This design was run with a modified .lib file in place of the original IHP SG13G2 PDK's. Gate delays, capacitances and power were changed (see the excerpt below), so these are not the results of the original IHP SG13G2. The PDK's .lef, .gds and wire RC files are unchanged.

## src/rtl/mult_div_unit.sv

```systemverilog
// Iterative multiply/divide unit: one shift-add or restoring shift-subtract step per cycle,
// holding the architectural HI/LO registers and accepting MTHI/MTLO writes while idle.
module mult_div_unit #(
  parameter int unsigned WIDTH = 32
) (
  input  logic             clk,
  input  logic             rst_n,
  input  logic             start,
  input  logic [1:0]       op,
  input  logic [WIDTH-1:0] rs_val,
  input  logic [WIDTH-1:0] rt_val,
  input  logic             mthi,
  input  logic             mtlo,
  input  logic [WIDTH-1:0] wdata,
  output logic             busy,
  output logic             done,
  output logic [WIDTH-1:0] hi,
  output logic [WIDTH-1:0] lo
);

  localparam int unsigned CntW = $clog2(WIDTH);

  typedef enum logic [1:0] {StIdle, StCalc, StFix} state_e;

  state_e              state_q, state_d;
  logic [CntW-1:0]     cnt_q, cnt_d;
  logic                is_div_q, is_div_d;
  logic                neg_res_q, neg_res_d;
  logic                neg_rem_q, neg_rem_d;
  // acc: running partial product (upper half) or partial remainder
  logic [WIDTH-1:0]    acc_q, acc_d;
  // quo: multiplier shifting out / dividend shifting out and quotient shifting in
  logic [WIDTH-1:0]    quo_q, quo_d;
  // opnd: multiplicand or divisor (magnitude)
  logic [WIDTH-1:0]    opnd_q, opnd_d;
  logic [WIDTH-1:0]    hi_q, hi_d;
  logic [WIDTH-1:0]    lo_q, lo_d;
  logic                done_q, done_d;

  logic                signed_op;
  logic                rs_neg, rt_neg;
  logic [WIDTH-1:0]    rs_abs, rt_abs;
  logic [WIDTH:0]      mul_sum;
  logic [WIDTH:0]      div_shift;
  logic [WIDTH+1:0]    div_diff;
  logic [2*WIDTH-1:0]  prod, prod_fix;
  logic [WIDTH-1:0]    quot_fix, rem_fix;

  assign signed_op = ~op[0];
  assign rs_neg    = signed_op & rs_val[WIDTH-1];
  assign rt_neg    = signed_op & rt_val[WIDTH-1];
  assign rs_abs    = rs_neg ? -rs_val : rs_val;
  assign rt_abs    = rt_neg ? -rt_val : rt_val;

  assign mul_sum   = {1'b0, acc_q} + (quo_q[0] ? {1'b0, opnd_q} : '0);
  assign div_shift = {acc_q, quo_q[WIDTH-1]};
  assign div_diff  = {1'b0, div_shift} - {2'b00, opnd_q};

  assign prod      = {acc_q, quo_q};
  assign prod_fix  = neg_res_q ? -prod : prod;
  assign quot_fix  = neg_res_q ? -quo_q : quo_q;
  assign rem_fix   = neg_rem_q ? -acc_q : acc_q;

  // Next-state: launch/MT writes in idle, one iteration per cycle, sign fix-up and writeback.
  always_comb begin
    state_d   = state_q;
    cnt_d     = cnt_q;
    is_div_d  = is_div_q;
    neg_res_d = neg_res_q;
    neg_rem_d = neg_rem_q;
    acc_d     = acc_q;
    quo_d     = quo_q;
    opnd_d    = opnd_q;
    hi_d      = hi_q;
    lo_d      = lo_q;
    done_d    = 1'b0;
    unique case (state_q)
      StIdle: begin
        if (mthi) hi_d = wdata;
        if (mtlo) lo_d = wdata;
        if (start) begin
          state_d   = StCalc;
          cnt_d     = '0;
          is_div_d  = op[1];
          // Divide by zero leaves the quotient as all ones, so it must not be negated.
          neg_res_d = (rs_neg ^ rt_neg) & ~(op[1] & (rt_val == '0));
          neg_rem_d = op[1] & rs_neg;
          acc_d     = '0;
          quo_d     = op[1] ? rs_abs : rt_abs;
          opnd_d    = op[1] ? rt_abs : rs_abs;
        end
      end
      StCalc: begin
        if (is_div_q) begin
          acc_d = div_diff[WIDTH+1] ? div_shift[WIDTH-1:0] : div_diff[WIDTH-1:0];
          quo_d = {quo_q[WIDTH-2:0], ~div_diff[WIDTH+1]};
        end else begin
          acc_d = mul_sum[WIDTH:1];
          quo_d = {mul_sum[0], quo_q[WIDTH-1:1]};
        end
        cnt_d = cnt_q + CntW'(1);
        if (cnt_q == CntW'(WIDTH - 1)) state_d = StFix;
      end
      StFix: begin
        state_d = StIdle;
        cnt_d   = '0;
        done_d  = 1'b1;
        if (is_div_q) begin
          hi_d = rem_fix;
          lo_d = quot_fix;
        end else begin
          {hi_d, lo_d} = prod_fix;
        end
      end
      default: state_d = StIdle;
    endcase
  end

  // State registers; reset discards any in-flight operation.
  always_ff @(posedge clk or negedge rst_n) begin
    if (!rst_n) begin
      state_q   <= StIdle;
      cnt_q     <= '0;
      is_div_q  <= 1'b0;
      neg_res_q <= 1'b0;
      neg_rem_q <= 1'b0;
      acc_q     <= '0;
      quo_q     <= '0;
      opnd_q    <= '0;
      hi_q      <= '0;
      lo_q      <= '0;
      done_q    <= 1'b0;
    end else begin
      state_q   <= state_d;
      cnt_q     <= cnt_d;
      is_div_q  <= is_div_d;
      neg_res_q <= neg_res_d;
      neg_rem_q <= neg_rem_d;
      acc_q     <= acc_d;
      quo_q     <= quo_d;
      opnd_q    <= opnd_d;
      hi_q      <= hi_d;
      lo_q      <= lo_d;
      done_q    <= done_d;
    end
  end

  assign busy = (state_q != StIdle);
  assign done = done_q;
  assign hi   = hi_q;
  assign lo   = lo_q;

endmodule

```

## config.mk

```make
export PLATFORM = ihp-sg13g2
export DESIGN_NAME = mult_div_unit
export DESIGN_NICKNAME = d
export VERILOG_FILES = /design/src/rtl/mult_div_unit.sv
export SDC_FILE = /design/constraint.sdc
export NUM_CORES = 1
export LEC_CHECK = 0
export BUFFER_PORTS_ARGS = -buffer_cell sg13g2_buf_2
export CAP_MARGIN = 10
export CORE_ASPECT_RATIO = 1.2
export CORE_MARGIN = 20
export CORE_UTILIZATION = 60
export DETAILED_ROUTE_END_ITERATION = 12
export GPL_TIMING_DRIVEN = 0
export LIB_FILES = /design/modified/sg13g2_stdcell_typ_1p20V_25C.lib
export PLACE_DENSITY_LB_ADDON = 0.15
export SETUP_SLACK_MARGIN = 0.05
export SKIP_CTS_REPAIR_TIMING = 1
export SLEW_MARGIN = 20
export SYNTH_ARGS = -nofsm -noshare
export SYNTH_HDL_FRONTEND = slang
export SYNTH_SLANG_ARGS = --single-unit
```

## constraint.sdc

```tcl
create_clock -name clk -period 3.05 [get_ports clk]
set_clock_uncertainty 0.2 [all_clocks]
set_input_delay 0.1525 -clock clk [delete_from_list [all_inputs] [get_ports clk]]
set_output_delay 0.1525 -clock clk [all_outputs]
set_load 0.02 [all_outputs]
```

## ihp-sg13g2_excerpts/config.mk

```make
# From ihp-sg13g2/config.mk (excerpt)
# The design's config.mk overrides what is set with ?=.
export DONT_USE_CELLS += \
sg13g2_lgcp_1 \
sg13g2_sighold \
sg13g2_slgcp_1 \
sg13g2_dfrbp_2
export CORE_MARGIN ?= 17.5
export PLACE_DENSITY ?= 0.65
export MIN_ROUTING_LAYER    ?= Metal2
export MAX_ROUTING_LAYER    ?= Metal5
```

## ihp-sg13g2_excerpts/tech.lef

```lef
# From ihp-sg13g2/lef/sg13g2_tech.lef (excerpt)
LAYER Metal2
  TYPE ROUTING ;
  DIRECTION VERTICAL ;
  PITCH 0.48 ;
  WIDTH 0.20 ;
END Metal2
LAYER Metal3
  TYPE ROUTING ;
  DIRECTION HORIZONTAL ;
  PITCH 0.42 ;
  WIDTH 0.20 ;
END Metal3
LAYER Metal4
  TYPE ROUTING ;
  DIRECTION VERTICAL ;
  PITCH 0.48 ;
  WIDTH 0.20 ;
END Metal4
LAYER Metal5
  TYPE ROUTING ;
  DIRECTION HORIZONTAL ;
  PITCH 0.42 ;
  WIDTH 0.20 ;
END Metal5
# From ihp-sg13g2/lef/sg13g2_stdcell.lef (excerpt)
SITE CoreSite
  CLASS CORE ;
  SIZE 0.48 BY 3.78 ;
END CoreSite
```

## ihp-sg13g2_excerpts/setRC.tcl

```tcl
# From ihp-sg13g2/setRC.tcl (excerpt)
# kohm/um and pF/um, for estimates until the routed wires are extracted.
set_layer_rc -layer Metal2 -resistance 2.53519E-03 -capacitance 1.69121E-04
set_layer_rc -layer Metal3 -resistance 1.54329E-03 -capacitance 1.82832E-04
set_layer_rc -layer Metal4 -resistance 6.31424E-04 -capacitance 1.66454E-04
set_layer_rc -layer Metal5 -resistance 6.84051E-04 -capacitance 8.57431E-05
set_wire_rc -signal -resistance 2.07259E-03 -capacitance 1.73072E-04
set_wire_rc -clock -resistance 2.48603E-03 -capacitance 1.44812E-04
```

## ihp-sg13g2_excerpts/modified/cells.lib

```liberty
/* modified .lib: these are not the original PDK's values */
/* An excerpt, not the whole library; the values are the modified ones that the flow read. It holds,
   for a selection of cell families, the type with the most total area after synthesis of the first
   run. Some cells of the worst setup path after synthesis of the first run are included. Delay
   tables are given for some arcs of that path, cut to the rows and columns near its slews and
   loads. Where several tables fit an arc's edges, the slowest sets its delay; tables that set no
   delay on this path are left out. Further tables are examples, with their first few index points
   only. Other cells, attributes and tables are omitted. */
/* /design/modified/sg13g2_stdcell_typ_1p20V_25C.lib (modified) */
library (sg13g2_stdcell_typ_1p20V_25C) {
  delay_model : table_lookup;
  capacitive_load_unit (1,pf);
  leakage_power_unit : "1pW";
  time_unit : "1ns";
  voltage_unit : "1V";
  nom_voltage : 1.2;
  power_lut_template (POWER_7x7ds1) {
    variable_1 : input_transition_time;
    variable_2 : total_output_net_capacitance;
  }
  lu_table_template (TIMING_DELAY_7x7ds1) {
    variable_1 : input_net_transition;
    variable_2 : total_output_net_capacitance;
  }
  power_lut_template (passive_POWER_7x1ds1) {
    variable_1 : input_transition_time;
  }
  cell (sg13g2_a21oi_1) {
    area : 9.072;
    cell_leakage_power : 100.74;
    pin (Y) {
      direction : "output";
      function : "!((A1*A2)+B1)";
      timing () {
        related_pin : "A2";
        timing_sense : negative_unate;
        timing_type : combinational;
        cell_fall (TIMING_DELAY_7x7ds1) {
          index_1 ("0.0186, 0.0966");
          index_2 ("0.001, 0.0234");
          values ( \
            "0.0367302, 0.116124", \
            "0.0609212, 0.14749" \
          );
        }
      }
    }
    pin (A1) {
      direction : "input";
      capacitance : 0.00241114;
    }
    pin (A2) {
      direction : "input";
      capacitance : 0.00243959;
    }
    pin (B1) {
      direction : "input";
      capacitance : 0.00230263;
    }
  }
  cell (sg13g2_and2_1) {
    area : 9.072;
    cell_leakage_power : 167.884;
    pin (X) {
      direction : "output";
      function : "(A*B)";
    }
    pin (A) {
      direction : "input";
      capacitance : 0.00266969;
    }
    pin (B) {
      direction : "input";
      capacitance : 0.00266293;
    }
  }
  cell (sg13g2_and4_1) {
    area : 14.5152;
    pin (X) {
      direction : "output";
      function : "(A*B*C*D)";
      timing () {
        related_pin : "D";
        timing_sense : positive_unate;
        timing_type : combinational;
        cell_rise (TIMING_DELAY_7x7ds1) {
          index_1 ("0.0966, 0.174");
          index_2 ("0.001, 0.0234");
          values ( \
            "0.165943, 0.24834", \
            "0.186266, 0.269698" \
          );
        }
      }
    }
    pin (A) {
      direction : "input";
      capacitance : 0.00248826;
    }
    pin (B) {
      direction : "input";
      capacitance : 0.00262058;
    }
    pin (C) {
      direction : "input";
      capacitance : 0.00261575;
    }
    pin (D) {
      direction : "input";
      capacitance : 0.00262411;
    }
  }
  cell (sg13g2_buf_1) {
    area : 7.2576;
    cell_leakage_power : 134.587;
    pin (X) {
      direction : "output";
      function : "A";
    }
    pin (A) {
      direction : "input";
      capacitance : 0.00215022;
    }
  }
  cell (sg13g2_buf_8) {
    area : 23.5872;
    pin (X) {
      direction : "output";
      function : "A";
      timing () {
        related_pin : "A";
        timing_sense : positive_unate;
        timing_type : combinational;
        cell_rise (TIMING_DELAY_7x7ds1) {
          index_1 ("0.0186, 0.0966, 0.174");
          index_2 ("0.001, 0.1872");
          values ( \
            "0.0419028, 0.0965332", \
            "0.0702589, 0.125771", \
            "0.088707, 0.145692" \
          );
        }
      }
    }
    pin (A) {
      direction : "input";
      capacitance : 0.00813749;
    }
  }
  cell (sg13g2_dfrbpq_1) {
    area : 48.9888;
    cell_leakage_power : 490.095;
    pin (Q) {
      direction : "output";
      function : "IQ";
      timing () {
        related_pin : "CLK";
        timing_sense : non_unate;
        timing_type : rising_edge;
        cell_fall (TIMING_DELAY_7x7ds1) {
          index_1 ("0.0186, 0.0966, 0.174");
          index_2 ("0.001, 0.0234");
          values ( \
            "0.107999, 0.146383", \
            "0.134326, 0.172797", \
            "0.152024, 0.190475" \
          );
        }
      }
    }
    pin (CLK) {
      direction : "input";
      capacitance : 0.00229883;
      internal_power () {
        rise_power (passive_POWER_7x1ds1) {
          index_1 ("0.0186, 0.0966, 0.174");
          values ( \
            "0.0161283, 0.0155643, 0.0156029" \
          );
        }
      }
    }
    pin (D) {
      direction : "input";
      capacitance : 0.00117828;
    }
    pin (RESET_B) {
      direction : "input";
      capacitance : 0.00422193;
    }
    ff (IQ,IQN) {
      clear : "RESET_B'";
      clocked_on : "CLK";
      next_state : "D";
    }
  }
  cell (sg13g2_inv_1) {
    area : 5.4432;
    cell_leakage_power : 67.4134;
    pin (Y) {
      direction : "output";
      function : "!(A)";
      timing () {
        related_pin : "A";
        timing_sense : negative_unate;
        timing_type : combinational;
        cell_rise (TIMING_DELAY_7x7ds1) {
          index_1 ("0.0186, 0.0966, 0.174");
          index_2 ("0.001, 0.0234, 0.039");
          values ( \
            "0.0113106, 0.0466933, 0.0704754", \
            "0.0219084, 0.0700585, 0.0947881", \
            "0.0272026, 0.0885665, 0.11618" \
          );
        }
      }
    }
    pin (A) {
      direction : "input";
      capacitance : 0.00309685;
    }
  }
  cell (sg13g2_mux2_1) {
    area : 18.144;
    cell_leakage_power : 201.998;
    pin (X) {
      direction : "output";
      function : "(!S*A0)+(S*A1)";
      timing () {
        related_pin : "A0";
        timing_sense : positive_unate;
        timing_type : combinational;
        cell_rise (TIMING_DELAY_7x7ds1) {
          index_1 ("0.0186, 0.0966");
          index_2 ("0.001, 0.0234, 0.039");
          values ( \
            "0.0614324, 0.116346, 0.150862", \
            "0.0890472, 0.144219, 0.178811" \
          );
        }
      }
    }
    pin (A0) {
      direction : "input";
      capacitance : 0.00297519;
    }
    pin (A1) {
      direction : "input";
      capacitance : 0.00308653;
    }
    pin (S) {
      direction : "input";
      capacitance : 0.00540383;
    }
  }
  cell (sg13g2_nand2_1) {
    area : 7.2576;
    cell_leakage_power : 68.2463;
    pin (Y) {
      direction : "output";
      function : "!(A*B)";
    }
    pin (A) {
      direction : "input";
      capacitance : 0.00251076;
    }
    pin (B) {
      direction : "input";
      capacitance : 0.00259096;
    }
  }
  cell (sg13g2_nand4_1) {
    area : 10.8864;
    pin (Y) {
      direction : "output";
      function : "!(A*B*C*D)";
      timing () {
        related_pin : "B";
        timing_sense : negative_unate;
        timing_type : combinational;
        cell_fall (TIMING_DELAY_7x7ds1) {
          index_1 ("0.0186, 0.0966, 0.174");
          index_2 ("0.001, 0.0234, 0.039");
          values ( \
            "0.0420217, 0.147027, 0.219204", \
            "0.0572917, 0.165923, 0.238454", \
            "0.0681662, 0.183841, 0.256905" \
          );
        }
      }
    }
    pin (A) {
      direction : "input";
      capacitance : 0.0024978;
    }
    pin (B) {
      direction : "input";
      capacitance : 0.002619;
    }
    pin (C) {
      direction : "input";
      capacitance : 0.00263529;
    }
    pin (D) {
      direction : "input";
      capacitance : 0.00260943;
    }
  }
  cell (sg13g2_nor2_1) {
    area : 7.2576;
    cell_leakage_power : 65.5096;
    pin (Y) {
      direction : "output";
      function : "!(A+B)";
    }
    pin (A) {
      direction : "input";
      capacitance : 0.00325353;
    }
    pin (B) {
      direction : "input";
      capacitance : 0.00312339;
    }
  }
  cell (sg13g2_nor2_2) {
    area : 10.8864;
    pin (Y) {
      direction : "output";
      function : "!(A+B)";
      timing () {
        related_pin : "B";
        timing_sense : negative_unate;
        timing_type : combinational;
        cell_rise (TIMING_DELAY_7x7ds1) {
          index_1 ("0.0186, 0.0966, 0.174");
          index_2 ("0.001, 0.0234");
          values ( \
            "0.0291972, 0.0933582", \
            "0.0484898, 0.125247", \
            "0.0584172, 0.151916" \
          );
        }
      }
    }
    pin (A) {
      direction : "input";
      capacitance : 0.00620955;
    }
    pin (B) {
      direction : "input";
      capacitance : 0.00599662;
    }
  }
  cell (sg13g2_o21ai_1) {
    area : 9.072;
    cell_leakage_power : 88.648;
    pin (Y) {
      direction : "output";
      function : "!((A1+A2)*B1)";
      timing () {
        related_pin : "A2";
        timing_sense : negative_unate;
        timing_type : combinational;
        cell_rise (TIMING_DELAY_7x7ds1) {
          index_1 ("0.0186, 0.0966, 0.174");
          index_2 ("0.001, 0.0234");
          values ( \
            "0.0485416, 0.179582", \
            "0.0729548, 0.209153", \
            "0.0900899, 0.23804" \
          );
        }
      }
      internal_power () {
        related_pin : "B1";
        rise_power (POWER_7x7ds1) {
          index_1 ("0.0186, 0.0966, 0.174");
          index_2 ("0.001, 0.0234, 0.039");
          values ( \
            "0.00205411, 0.00267701, 0.00266777", \
            "0.00186809, 0.00239073, 0.002438", \
            "0.00204793, 0.00221528, 0.00238067" \
          );
        }
      }
    }
    pin (A1) {
      direction : "input";
      capacitance : 0.00306811;
    }
    pin (A2) {
      direction : "input";
      capacitance : 0.00303995;
    }
    pin (B1) {
      direction : "input";
      capacitance : 0.00292076;
    }
  }
  cell (sg13g2_or2_1) {
    area : 9.072;
    cell_leakage_power : 86.1713;
    pin (X) {
      direction : "output";
      function : "(A+B)";
      timing () {
        related_pin : "A";
        timing_sense : positive_unate;
        timing_type : combinational;
        cell_fall (TIMING_DELAY_7x7ds1) {
          index_1 ("0.0186, 0.0966");
          index_2 ("0.001, 0.0234, 0.039");
          values ( \
            "0.08531, 0.144786, 0.177932", \
            "0.112321, 0.172553, 0.205729" \
          );
        }
      }
    }
    pin (A) {
      direction : "input";
      capacitance : 0.00182687;
    }
    pin (B) {
      direction : "input";
      capacitance : 0.00169987;
    }
  }
  cell (sg13g2_xnor2_1) {
    area : 14.5152;
    cell_leakage_power : 122.703;
    pin (Y) {
      direction : "output";
      function : "!(A^B)";
      internal_power () {
        related_pin : "B";
        rise_power (POWER_7x7ds1) {
          index_1 ("0.0186, 0.0966, 0.174");
          index_2 ("0.001, 0.0234");
          values ( \
            "0.0081933, 0.00815925", \
            "0.00784599, 0.00800837", \
            "0.00785174, 0.00802273" \
          );
        }
      }
    }
    pin (A) {
      direction : "input";
      capacitance : 0.00483474;
    }
    pin (B) {
      direction : "input";
      capacitance : 0.00437595;
    }
  }
  cell (sg13g2_xor2_1) {
    area : 14.5152;
    pin (X) {
      direction : "output";
      function : "(A^B)";
      timing () {
        related_pin : "B";
        timing_sense : positive_unate;
        timing_type : combinational;
        when : "!A";
        cell_rise (TIMING_DELAY_7x7ds1) {
          index_1 ("0.0186, 0.0966");
          index_2 ("0.001, 0.0234");
          values ( \
            "0.0591385, 0.160644", \
            "0.083879, 0.1871" \
          );
        }
      }
    }
    pin (A) {
      direction : "input";
      capacitance : 0.00494093;
    }
    pin (B) {
      direction : "input";
      capacitance : 0.00441662;
    }
  }
}
```

Results with the modified .lib:
[The excerpt's cells in the synthesized netlist of the first run]
Instances and area
  dfrbpq_1: number 171, total area 8377.1 um2
  o21ai_1: number 264, total area 2395.0 um2
  xnor2_1: number 152, total area 2206.3 um2
  nand2_1: number 292, total area 2119.2 um2
  buf_1: number 279, total area 2024.9 um2
  mux2_1: number 106, total area 1923.3 um2
  a21oi_1: number 172, total area 1560.4 um2
  nor2_1: number 166, total area 1204.8 um2
  xor2_1: number 76, total area 1103.2 um2
  and2_1: number 54, total area 489.9 um2
  inv_1: number 81, total area 440.9 um2
  or2_1: number 29, total area 263.1 um2
  and4_1: number 10, total area 145.2 um2
  nand4_1: number 12, total area 130.6 um2
  buf_8: number 2, total area 47.2 um2
  nor2_2: number 3, total area 32.7 um2
  types not in the excerpt (17): number 399, total area 4328.6 um2
  all cells: number 2268, total area 28792.2 um2

[Slew, load and delay along the worst setup path after synthesis of the first run]
Ideal clock, no wire load.
Launch
  path kind: register to register
  launch clock arrival: 0.0000 ns
Arc by arc
  dfrbpq_1: arc CLK to Q, edges rise to fall, slew at the input 0.0000 ns, load capacitance 0.0080 pF, arc delay 0.1137 ns
  buf_8: arc A to X, edges fall to fall, slew at the input 0.0242 ns, load capacitance 0.0236 pF, arc delay 0.0552 ns
  or4_1: arc B to X, edges fall to fall, slew at the input 0.0184 ns, load capacitance 0.0034 pF, arc delay 0.1752 ns
  buf_4: arc A to X, edges fall to fall, slew at the input 0.0398 ns, load capacitance 0.0144 pF, arc delay 0.0615 ns
  nor4_2: arc C to Y, edges fall to rise, slew at the input 0.0201 ns, load capacitance 0.0086 pF, arc delay 0.1292 ns
  and4_1: arc D to X, edges rise to rise, slew at the input 0.1266 ns, load capacitance 0.0037 pF, arc delay 0.1837 ns
  buf_4: arc A to X, edges rise to rise, slew at the input 0.0415 ns, load capacitance 0.0137 pF, arc delay 0.0702 ns
  nand4_1: arc B to Y, edges rise to fall, slew at the input 0.0241 ns, load capacitance 0.0083 pF, arc delay 0.0775 ns
  nor2_2: arc B to Y, edges fall to rise, slew at the input 0.0768 ns, load capacitance 0.0086 pF, arc delay 0.0686 ns
  nand4_1: arc B to Y, edges rise to fall, slew at the input 0.0591 ns, load capacitance 0.0034 pF, arc delay 0.0612 ns
  buf_4: arc A to X, edges fall to fall, slew at the input 0.0502 ns, load capacitance 0.0133 pF, arc delay 0.0646 ns
  nor4_2: arc B to Y, edges fall to rise, slew at the input 0.0198 ns, load capacitance 0.0179 pF, arc delay 0.1958 ns
  nand2b_1: arc A_N to Y, edges rise to rise, slew at the input 0.1975 ns, load capacitance 0.0083 pF, arc delay 0.0783 ns
  buf_8: arc A to X, edges rise to rise, slew at the input 0.0322 ns, load capacitance 0.0266 pF, arc delay 0.0544 ns
  nand2_2: arc B to Y, edges rise to fall, slew at the input 0.0205 ns, load capacitance 0.0081 pF, arc delay 0.0293 ns
  or2_1: arc A to X, edges fall to fall, slew at the input 0.0221 ns, load capacitance 0.0057 pF, arc delay 0.0991 ns
  o21ai_1: arc A2 to Y, edges fall to rise, slew at the input 0.0334 ns, load capacitance 0.0045 pF, arc delay 0.0737 ns
  xor2_1: arc B to X, edges rise to rise, slew at the input 0.0686 ns, load capacitance 0.0025 pF, arc delay 0.0818 ns
  a21oi_1: arc A2 to Y, edges rise to fall, slew at the input 0.0408 ns, load capacitance 0.0012 pF, arc delay 0.0443 ns
At the end point
  data arrival time: 1.7173 ns
  required time: 2.7643 ns
  setup slack: 1.0470 ns

Results with the modified .lib:
==> results of run 1 <==
[synthesized netlist by cell type (10+ instances only)]
cell type and instances:
nor4_1 28, and3_1 10, a221oi_1 39, inv_1 81, mux2_1 106, o21ai_1 264
dfrbpq_1 171, a22oi_1 62, nand3_1 53, and4_1 10, nor3_1 42, nor2_1 166
xor2_1 76, nand4_1 12, buf_1 279, and2_1 54, a21oi_1 172, nand2_1 292
buf_2 14, or2_1 29, nand3b_1 17, a21o_1 28, xnor2_1 152, nor2b_1 35
nand2b_1 47
[power by group through the flow]
stage | combinational (mW) | clock (mW) | sequential, mW
2_1_floorplan | 6.45 | 0 | 7.19
3_3_place_gp | 8.91 | 0 | 7.01
3_5_place_dp | 9.54 | 0 | 7.03
4_1_cts | 9.63 | 2.43 | 7.00
5_1_grt | 10.7 | 2.53 | 7.07
6_report | 9.95 | 2.46 | 7.02
[registers in the layout, indices dropped and copies added (netlist names)]
name,flops
lo,32
acc_q,32
neg_res_q,1
hi,32
cnt_q,5
is_div_q,1
done,1
state_q,2
opnd_q,32
quo_q,32
neg_rem_q,1
[per-layer routing]
metal / share of wire / vias to the layer above / global-route usage / routed length (um)
Metal5: 0.0049 / - / 0.001074 / 432
Metal4: 0.15 / 38 / 0.04088 / 13670
Metal3: 0.39 / 1449 / 0.2335 / 34880
Metal2: 0.45 / 8684 / 0.4052 / 39370
Metal1: - / 8655 / - / -
[logic make-up (layout without fill, tap and decap cells)]
group / after synthesis / in the layout
buffers and inverters: 382 / 845
XOR/XNOR: 228 / 228
multiplexers: 106 / 106
AO/OA/AOI/OAI: 565 / 565
flip-flops: 171 / 171
AND/OR/NAND/NOR: 816 / 816
[path summary, 6_finish.rpt]
path,from,to,slack (ns),cells after the start
max,acc_q[0],acc_q[29],0.49,21
min,rs_val[2],opnd_q[2],-0.01,5
max reg2reg,acc_q[0],acc_q[29],0.49,21
min reg2reg,quo_q[9],quo_q[9],0.04,2
max in group asynchronous,rst_n,opnd_q[26],2.09,5
min in group asynchronous,rst_n,state_q[1],0.08,3
[area by class of cell]
type | instances | share of cell area
buffer | 301 | 0.06679
clock buffer | 60 | 0.04686
inverter | 81 | 0.01288
multi-input combinational | 1715 | 0.5169
sequential | 171 | 0.2448
timing repair buffer | 403 | 0.1119
[worst max-delay path, cell delays in order (launching register included)]
cell	delay (ns)
dfrbpq_1	0.12
buf_1	0.08
buf_2	0.09
buf_1	0.15
a21oi_1	0.09
o21ai_1	0.13
nand2b_1	0.08
a21o_1	0.14
buf_1	0.09
nand4_1	0.06
buf_1	0.10
a22oi_1	0.07
buf_1	0.07
nor3_1	0.17
o21ai_1	0.10
o21ai_1	0.11
buf_2	0.10
buf_1	0.10
buf_1	0.17
nand2_1	0.05
xnor2_1	0.09
o21ai_1	0.08
[cells in the final DEF, fill, tap and decap left out, drive strengths merged, types with 8 or more instances in the layout]
cell	count
buf	695
nand2	293
o21ai	264
a21oi	172
dfrbpq	171
nor2	169
xnor2	152
mux2	106
inv	81
xor2	76
dlygate4sd3	69
a22oi	62
and2	54
nand3	53
nand2b	47
nor3	43
a221oi	39
nor2b	35
nor4	31
or2	29
a21o	28
nand3b	17
nand4	12
and4	10
and3	10
or3	8
[through the flow]
step | utilization | hold WS [ns] | cells
6_report | 0.7314 | -0.009562 | 2731
5_1_grt | 0.7314 | 0.0004118 | 2731
4_1_cts | 0.7073 | -0.1677 | 2662
3_5_place_dp | 0.6730 | 0.03211 | 2602
3_3_place_gp | 0.6450 | 0.01919 | 2421
2_1_floorplan | - | 0.003822 | 2268
==> results.sh, run 1 <==
export IMPL_clk_pin_slew_worst_paths_ns=0.02
export IMPL_io_pins=169
export IMPL_peakVddDrop_v=0.009913
export IMPL_dieArea_um2=67190
export IMPL_syn_inst=2268
export IMPL_p_switching_mw=6.740
export IMPL_firstDrtPassIters=5
export IMPL_route_detailed_drc=0
export IMPL_syn_cell_area_um2=28790
export IMPL_clk_latency_ns=0.27
export IMPL_synth_top_cell_area_share=0.2909
export IMPL_grt_util_all_layers=0.1639
export IMPL_drv_fanout=1
export IMPL_n_tap_cell=0
export IMPL_stdcell_area_um2=34230
export IMPL_numCtsBuffers=49
export IMPL_min_period_ns=2.557
export IMPL_io_buffers=153
export IMPL_cp_max_fo=8
export IMPL_grt_pass1_vias=16770
export IMPL_n_antenna_cell=0
export IMPL_fmax_mhz=391.0
export IMPL_fin_nets=2825
export IMPL_violations="negative hold slack, max-fanout violations"
export IMPL_p_clk_frac=0.127
export IMPL_crit_required_ns=3.01
export IMPL_leakagePower_nw=1005
export IMPL_drtAntennaViolNets=0
export IMPL_hold_ws_ns=-0.009562
export IMPL_core_um2=46800
export IMPL_yosysWarningCount=1
export IMPL_placed_cell_area_um2=31500
export IMPL_rows=62
export IMPL_drtIter0Drc=1811
export IMPL_cp_data_arrival_time_ns=2.52
export IMPL_grt_ovfl_total=0
export IMPL_hold_viol_final=4
export IMPL_synth_xor_area_frac=0.1149
export IMPL_drive_above_1_share=0.08898
export IMPL_hold_class="in2reg"
export IMPL_grt_max_degree=17
export IMPL_status="finished with violations"
export IMPL_wl_per_cell_um=32.35
export IMPL_cts_tree="built"
export IMPL_die_y_um=280.0
export IMPL_total_power_mw=19.43
export IMPL_tightest_slew_ns=0.3449
export IMPL_vias=18830
export IMPL_gp_congestion=0.5965
export IMPL_setup_viol=0
export IMPL_p_int_mw=12.69
export IMPL_syn_num_nets=2371
export IMPL_die_w_um=240.0
export IMPL_crit_type="reg2reg"
export IMPL_preCtsSetupSlack_ns=0.5756
export IMPL_grt_antenna_before_repair=0
export IMPL_fin_crit_sh=0.8385
export IMPL_power_frac_comb=0.512
export IMPL_clockRootBuffer="buf_8"
export IMPL_via_per_inst=6.893
export IMPL_clockBufferDepth=3
export IMPL_start_kind="flip-flop"
export IMPL_end_kind="flip-flop"
export IMPL_synth_compound_area_share=0.1928
export IMPL_syn_area_per_cell_um2=12.70
export IMPL_synthMuxAreaShare=0.06680
export IMPL_regArea_um2=8377
export IMPL_grt_pass1_wl_um=124800
export IMPL_initial_core_util=0.6153
export IMPL_fin_setup_tns_ns=0
export IMPL_p_sw_frac=0.3468
export IMPL_ys_flop_type="dfrbpq_1"
export IMPL_n_fill_cell=2202
export IMPL_htreeDepth=5
export IMPL_cts_num_sinks=171
export IMPL_yosysSeqAreaShare=0.2909
export IMPL_ys_top_cells_by_area="dfrbpq_1 (29%), o21ai_1 (8.3%), xnor2_1 (7.7%), nand2_1 (7.4%), buf_1 (7.0%)"
export IMPL_synth_cell_type_count=33
export IMPL_hpwl_um=70900
export IMPL_slew_viol_final=0
export IMPL_multi_input_area_um2=17690
export IMPL_p_seq_frac=0.361
export IMPL_p_per_area_nw_per_um2=567.7
export IMPL_synthSimpleGateAreaFrac=0.2398
export IMPL_cap_violations=0
export IMPL_ys_seq_elements=171
export IMPL_syn_to_final_growth_pct=18.87
export IMPL_synth_comb_area_leader="simple AND/OR/NAND/NOR gates"
export IMPL_totalWireLength_um=88360
export IMPL_netlist_top_cell_by_area="dfrbpq_1"
export IMPL_setup_slack_ns=0.4925
export IMPL_slew_limit_headroom=0.8624
export IMPL_rsz0062_at_grt="false"
No activity file was read; power rests on OpenSTA's default activity.
==> inputs of run 2 (changes only) <==
--- a/config.mk
+++ b/config.mk
@@ -9,7 +9,7 @@
 export CAP_MARGIN = 10
 export CORE_ASPECT_RATIO = 1.2
 export CORE_MARGIN = 20
-export CORE_UTILIZATION = 60
+export CORE_UTILIZATION = 56
 export DETAILED_ROUTE_END_ITERATION = 12
 export GPL_TIMING_DRIVEN = 0
 export LIB_FILES = /design/modified/sg13g2_stdcell_typ_1p20V_25C.lib
==> constraint.sdc (replaced) <==
create_clock -name clk -period 2.2 [get_ports clk]
set_clock_uncertainty 0.2 [all_clocks]
set_input_delay 0.11 -clock clk [delete_from_list [all_inputs] [get_ports clk]]
set_output_delay 0.11 -clock clk [all_outputs]
set_load 0.02 [all_outputs]
Results with the modified .lib:
==> run 2 against run 1 <==
Against the previous run:
- clock power is 39% higher
- via count rose by 2.4%
- final cell count up 2.7%
- clock-buffer cell count stayed put
- hold slack gained 0.0025 ns
- the flow still finishes with violations (negative hold slack, max-fanout violations)
- largest power group unchanged
- critical path type unchanged
- global-route usage is 0.80 points lower
- total power grew 45%
- first-iteration DRC count rose by 4.2%
- non-clock buffer count rose by 74
==> results.sh, run 2 (same netlist as run 1, synthesis figures left out) <==
export IMPL_leakagePower_nw=1176
export IMPL_crit_start="quo_q[1]"
export IMPL_postLayoutCoreUtil=0.7040
export IMPL_total_power_mw=28.15
export IMPL_io_buffers=153
export IMPL_gp_congestion=0.5759
export IMPL_dr_wl_metal3_um=35700
export IMPL_fin_nets=2899
export IMPL_grt_max_degree=17
export IMPL_reg2reg_depth=20
export IMPL_grt_pass1_wl_um=126800
export IMPL_metal3_usage=0.2239
export IMPL_tightest_slew_ns=0.3395
export IMPL_clk_pin_slew_worst_paths_ns=0.02
export IMPL_regArea_um2=8381
export IMPL_drv_fanout=1
export IMPL_drtAntennaViolNets=0
export IMPL_cts_num_sinks=171
export IMPL_route_metal4_wl_um=12390
export IMPL_die_y_um=288.4
export IMPL_cp_data_arrival_time_ns=2.14
export IMPL_totalWireLength_um=91090
export IMPL_die_w_um=247
export IMPL_n_tap_cell=0
export IMPL_reg2reg_setup_slack_ns=0.04
export IMPL_htreeDepth=5
export IMPL_final_common_cell="buf_1"
export IMPL_placed_cell_area_um2=31490
export IMPL_hpwl_um=71990
export IMPL_slew_viol_final=0
export IMPL_final_cell_mix="buf_1 (440), nand2_1 (290), o21ai_1 (264), buf_2 (210), dfrbpq_1 (169)"
export IMPL_hold_viol_final=1
export IMPL_peakVddDrop_v=0.01120
export IMPL_multi_input_area_um2=17840
export IMPL_violations="negative hold slack, max-fanout violations"
export IMPL_rsz0062_at_grt="true"
export IMPL_firstDrtPassIters=5
export IMPL_vias=19270
export IMPL_rows=65
export IMPL_slew_limit_headroom=0.8646
export IMPL_cts_tree="built"
export IMPL_grt_util_all_layers=0.1559
export IMPL_crit_end="hi[27]"
export IMPL_grt_pass1_vias=16990
export IMPL_clockRootBuffer="buf_8"
export IMPL_grt_util_metal4=0.02485
export IMPL_drtIter0Drc=1887
export IMPL_n_fill_cell=2501
export IMPL_grt_ovfl_total=0
export IMPL_wl_metal2_um=42810
export IMPL_cap_violations=0
export IMPL_syn_to_final_growth_pct=24.00
export IMPL_drive_above_1_share=0.1191
export IMPL_min_period_ns=2.156
export IMPL_r2r_end="hi[27]"
export IMPL_fin_crit_sh=0.9801
export IMPL_route_detailed_drc=0
export IMPL_end_kind="flip-flop"
export IMPL_fmax_mhz=463.8
export IMPL_core_um2=50710
export IMPL_wl_per_cell_um=32.48
export IMPL_stdcell_area_um2=35700
export IMPL_hold_class="in2reg"
export IMPL_metal2_usage=0.3959
export IMPL_status="finished with violations"
export IMPL_cp_max_fo=5
export IMPL_fin_cells=2805
export IMPL_hold_ws_ns=-0.007035
export IMPL_grt_antenna_before_repair=0
export IMPL_clk_latency_ns=0.27
export IMPL_io_pins=169
export IMPL_crit_type="reg2reg"
export IMPL_via_per_inst=6.870
export IMPL_dp_cells=2601
export IMPL_p_per_area_nw_per_um2=788.4
export IMPL_grt_busiest_layer="Metal2"
export IMPL_reg2reg_from="quo_q[1]"
export IMPL_crit_required_ns=2.18
export IMPL_n_antenna_cell=0
export IMPL_dieArea_um2=71230
export IMPL_setup_viol=0
export IMPL_start_kind="flip-flop"
export IMPL_initial_core_util=0.5678
export IMPL_clockBufferDepth=3
export IMPL_numCtsBuffers=49
==> run 2: cell count changes in the layout (fill, tap and decap cells not counted), moves of 5 or more <==
cell           previous run  this run
buf_2                   178       210
nor2b_2                   0         6
buf_4                     6        20
nor4_1                   28        23
dlygate4sd3_1            69       100
nor2b_1                  35        29
nor4_2                    3         8
buf_8                    35        49
buf_1                   460       440
==> run 2: layer usage <==
layer,share of wire,vias to the layer above
Metal4,0.14,30
Metal5,0.0022,-
Metal3,0.39,1391
Metal1,-,8818
Metal2,0.47,9030
==> run 2: how the worst min path moves through the flow <==
stage | startpoint | end | slack (ns) | depth (start not counted)
finish | rt_val[11] | opnd_q[11] | -0.007 | 5
global route | rt_val[11] | opnd_q[11] | -0.001 | 5
CTS | wdata[19] | hi[19] | -0.21 | 4
detailed placement | quo_q[10] | quo_q[10] | 0.03 | 2
global placement | quo_q[10] | quo_q[10] | 0.02 | 2
floorplan | rst_n | acc_q[0] | -0.02 | 0
==> run 2: worst max-delay path, cell delays in order, from the launching register on <==
cell and delay [ns]:
dfrbpq_1 0.12, buf_8 0.05, or4_1 0.20, buf_8 0.07, nor4_2 0.12, and4_1 0.21, buf_8 0.07, nand4_1 0.08
nor2_2 0.08, nand4_1 0.07, buf_4 0.08, nor4_2 0.08, buf_2 0.10, nand2b_1 0.05, buf_8 0.05, buf_16 0.05
nand2_2 0.03, or2_1 0.10, o21ai_1 0.10, xor2_1 0.12, a21oi_1 0.06
==> run 2: where the power goes <==
part           internal (mW)  total (mW)  switching [mW]
logic                   6.85        15.0            8.11
registers               9.32        9.78           0.456
clock network           2.34        3.41            1.07
==> run 2: area by class of cell <==
cell class,instances,area share
Multi-Input combinational cell,1715,0.4996
Sequential cell,171,0.2347
Timing Repair Buffer,478,0.1384
Buffer,300,0.06987
Clock buffer,60,0.04492
Inverter,81,0.01245
==> run 2: stage by stage <==
stage | worst slack (ns) | TNS [ns] | hold slack [ns]
final | 0.04383 | 0 | -0.007035
after global routing | -0.03456 | -0.1863 | -0.001466
after CTS | -0.3449 | -9.069 | -0.2083
after global placement | -0.1375 | -3.099 | 0.01757
after detailed placement | -0.3284 | -9.471 | 0.02554
after floorplan | 0.1970 | 0 | -0.02209
==> inputs of run 3 (changes only) <==
--- a/config.mk
+++ b/config.mk
@@ -8,12 +8,12 @@
 export BUFFER_PORTS_ARGS = -buffer_cell sg13g2_buf_2
 export CAP_MARGIN = 10
 export CORE_ASPECT_RATIO = 1.2
-export CORE_MARGIN = 20
 export CORE_UTILIZATION = 56
 export DETAILED_ROUTE_END_ITERATION = 12
 export GPL_TIMING_DRIVEN = 0
 export LIB_FILES = /design/modified/sg13g2_stdcell_typ_1p20V_25C.lib
-export PLACE_DENSITY_LB_ADDON = 0.15
+export MAX_ROUTING_LAYER = Metal4
+export PLACE_DENSITY_LB_ADDON = 0.3
 export SETUP_SLACK_MARGIN = 0.05
 export SKIP_CTS_REPAIR_TIMING = 1
 export SLEW_MARGIN = 20
Results with the modified .lib:
==> run 3 against run 2 <==
Against the previous run:
- the flow still finishes with violations (negative hold slack, max-fanout violations)
- register-to-register slack got worse by 0.02 ns
- hold slack lost 0.0031 ns
- critical endpoint is now hi[12]
- highest routed layer is now Metal4
- global-route usage is 6.9 points higher
- maximum frequency down 0.97%
- sequential share of layout area fell by 0.076 points
==> results.sh, run 3 (same netlist as run 1, synthesis figures left out) <==
export IMPL_grt_pass1_wl_um=127100
export IMPL_critPathTopFamily="simple AND/OR/NAND/NOR gates"
export IMPL_rows=65
export IMPL_wl_per_cell_um=32.87
export IMPL_path_cells="buf_8 -> or4_1 -> buf_8 -> nor4_2 -> and4_1 -> buf_4 -> nand4_1 -> nor2_2 -> nand4_1 -> buf_4 -> nor4_2 -> buf_2 -> nand2b_1 -> buf_8 -> buf_16 -> nand2_2 -> nor3_2 -> nor2_2 -> xnor2_1 -> o21ai_1"
export IMPL_p_clk_frac=0.121
export IMPL_clockBufferDepth=3
export IMPL_crit_required_ns=2.18
export IMPL_die_y_um=283.4
export IMPL_metal2_usage=0.3959
export IMPL_wl_metal2_um=41000
export IMPL_peakVddDrop_v=0.01459
export IMPL_syn_to_final_growth_pct=24.37
export IMPL_dieArea_um2=68580
export IMPL_final_cell_mix="buf_1 (465), nand2_1 (290), o21ai_1 (264), buf_2 (201), dfrbpq_1 (170)"
export IMPL_totalWireLength_um=92570
export IMPL_cap_violations=0
export IMPL_grt_antenna_before_repair=0
export IMPL_clk_latency_ns=0.27
export IMPL_core_um2=50710
export IMPL_p_int_mw=18.59
export IMPL_cp_max_fo=5
export IMPL_cp_slowest_cell="or4_1"
export IMPL_p_per_area_nw_per_um2=795.6
export IMPL_reg2reg_from="quo_q[1]"
export IMPL_crit_type="reg2reg"
export IMPL_p_sw_frac=0.3474
export IMPL_drive_above_1_share=0.1179
export IMPL_route_metal4_wl_um=15250
export IMPL_critPathMaxStageDelay_ns=0.21
export IMPL_rsz0062_at_grt="true"
export IMPL_grt_util_metal4=0.04346
export IMPL_hold_ws_ns=-0.01015
export IMPL_drtIter0Drc=2180
export IMPL_grt_ovfl_total=0
export IMPL_htreeDepth=5
export IMPL_tightest_slew_ns=0.3416
export IMPL_via_per_inst=6.990
export IMPL_path_common_cell="buf_8"
export IMPL_io_buffers=153
export IMPL_slew_limit_headroom=0.8638
export IMPL_fin_nets=2910
export IMPL_dp_cells=2601
export IMPL_initial_core_util=0.5678
export IMPL_hpwl_um=71050
export IMPL_metal3_usage=0.2345
export IMPL_violations="negative hold slack, max-fanout violations"
export IMPL_n_tap_cell=0
export IMPL_clk_pin_slew_worst_paths_ns=0.02
export IMPL_drtAntennaViolNets=0
export IMPL_slew_viol_final=0
export IMPL_gp_congestion=0.7285
export IMPL_postLayoutCoreUtil=0.7062
export IMPL_setup_viol=0
export IMPL_clockRootBuffer="buf_8"
export IMPL_hold_viol_final=2
export IMPL_numCtsBuffers=49
export IMPL_fmax_mhz=459.3
export IMPL_die_w_um=242
export IMPL_start_kind="flip-flop"
export IMPL_leakagePower_nw=1197
export IMPL_grt_busiest_layer="Metal2"
export IMPL_grt_max_degree=17
export IMPL_p_seq_frac=0.343
export IMPL_cts_tree="built"
export IMPL_cts_num_sinks=171
export IMPL_p_switching_mw=9.899
export IMPL_hp_start="rs_val[1]"
export IMPL_fin_setup_tns_ns=0
export IMPL_end_kind="flip-flop"
export IMPL_firstDrtPassIters=6
export IMPL_drv_fanout=1
export IMPL_vias=19680
export IMPL_min_period_ns=2.177
export IMPL_fin_cells=2816
export IMPL_dr_wl_metal3_um=36320
export IMPL_cp_data_arrival_time_ns=2.15
export IMPL_total_power_mw=28.49
export IMPL_n_antenna_cell=0
export IMPL_hold_class="in2reg"
export IMPL_status="finished with violations"
export IMPL_power_frac_comb=0.536
export IMPL_route_detailed_drc=0
export IMPL_final_common_cell="buf_1"
export IMPL_io_pins=169
export IMPL_fin_crit_sh=0.9896
export IMPL_grt_pass1_vias=17190
export IMPL_crit_start="quo_q[1]"
export IMPL_grt_util_all_layers=0.2254
export IMPL_cp_num_buf_inv=7
[run 3: metrics by stage]
| stage | instance area, um^2 | worst slack (ns) |
|---|---|---|
| 6_report | 35810 | 0.02281 |
| 3_5_place_dp | 31490 | -0.2610 |
| 2_1_floorplan | 28790 | 0.1970 |
| 4_1_cts | 33090 | -0.2862 |
| 5_1_grt | 35810 | -0.03094 |
| 3_3_place_gp | 30180 | -0.1782 |
[run 3: worst reg2reg max path, stage by stage, from the launching register on]
cell and delay [ns]:
dfrbpq_1 0.12, buf_8 0.05, or4_1 0.21, buf_8 0.07
nor4_2 0.10, and4_1 0.19, buf_4 0.08, nand4_1 0.09
nor2_2 0.09, nand4_1 0.07, buf_4 0.08, nor4_2 0.08
buf_2 0.11, nand2b_1 0.06, buf_8 0.06, buf_16 0.05
nand2_2 0.04, nor3_2 0.11, nor2_2 0.05, xnor2_1 0.12
o21ai_1 0.09
[run 3: routing by layer]
| layer | vias to the layer above | share of wire |
|---|---|---|
| Metal5 | - | 0 |
| Metal4 | 0 | 0.16 |
| Metal3 | 1758 | 0.39 |
| Metal2 | 9104 | 0.44 |
| Metal1 | 8821 | - |
[run 3: layout make-up]
type / instances / area (um^2)
multi-input combinational: 1715 / 17890
fill: 2390 / 14900
sequential: 171 / 8379
timing repair buffer: 491 / 5019
buffer: 298 / 2473
clock buffer: 60 / 1604
inverter: 81 / 444.5
[run 3: path summary, 6_finish.rpt]
kind | end | slack, ns | cells past startpoint
max reg2reg | hi[12] | 0.02 | 20
min | opnd_q[1] | -0.01 | 4
min reg2reg | quo_q[10] | 0.04 | 2
min in group asynchronous | acc_q[19] | 0.01 | 2
max | hi[12] | 0.02 | 20
max in group asynchronous | opnd_q[22] | 1.24 | 5
[run 3: power groups by stage]
stage	clock [mW]	combinational (mW)	sequential [mW]
after CTS	3.39	13.4	9.72
after floorplan	0	8.94	9.96
after global routing	3.56	16.3	9.85
after detailed placement	0	13.2	9.75
after global placement	0	12.3	9.74
final	3.44	15.3	9.78
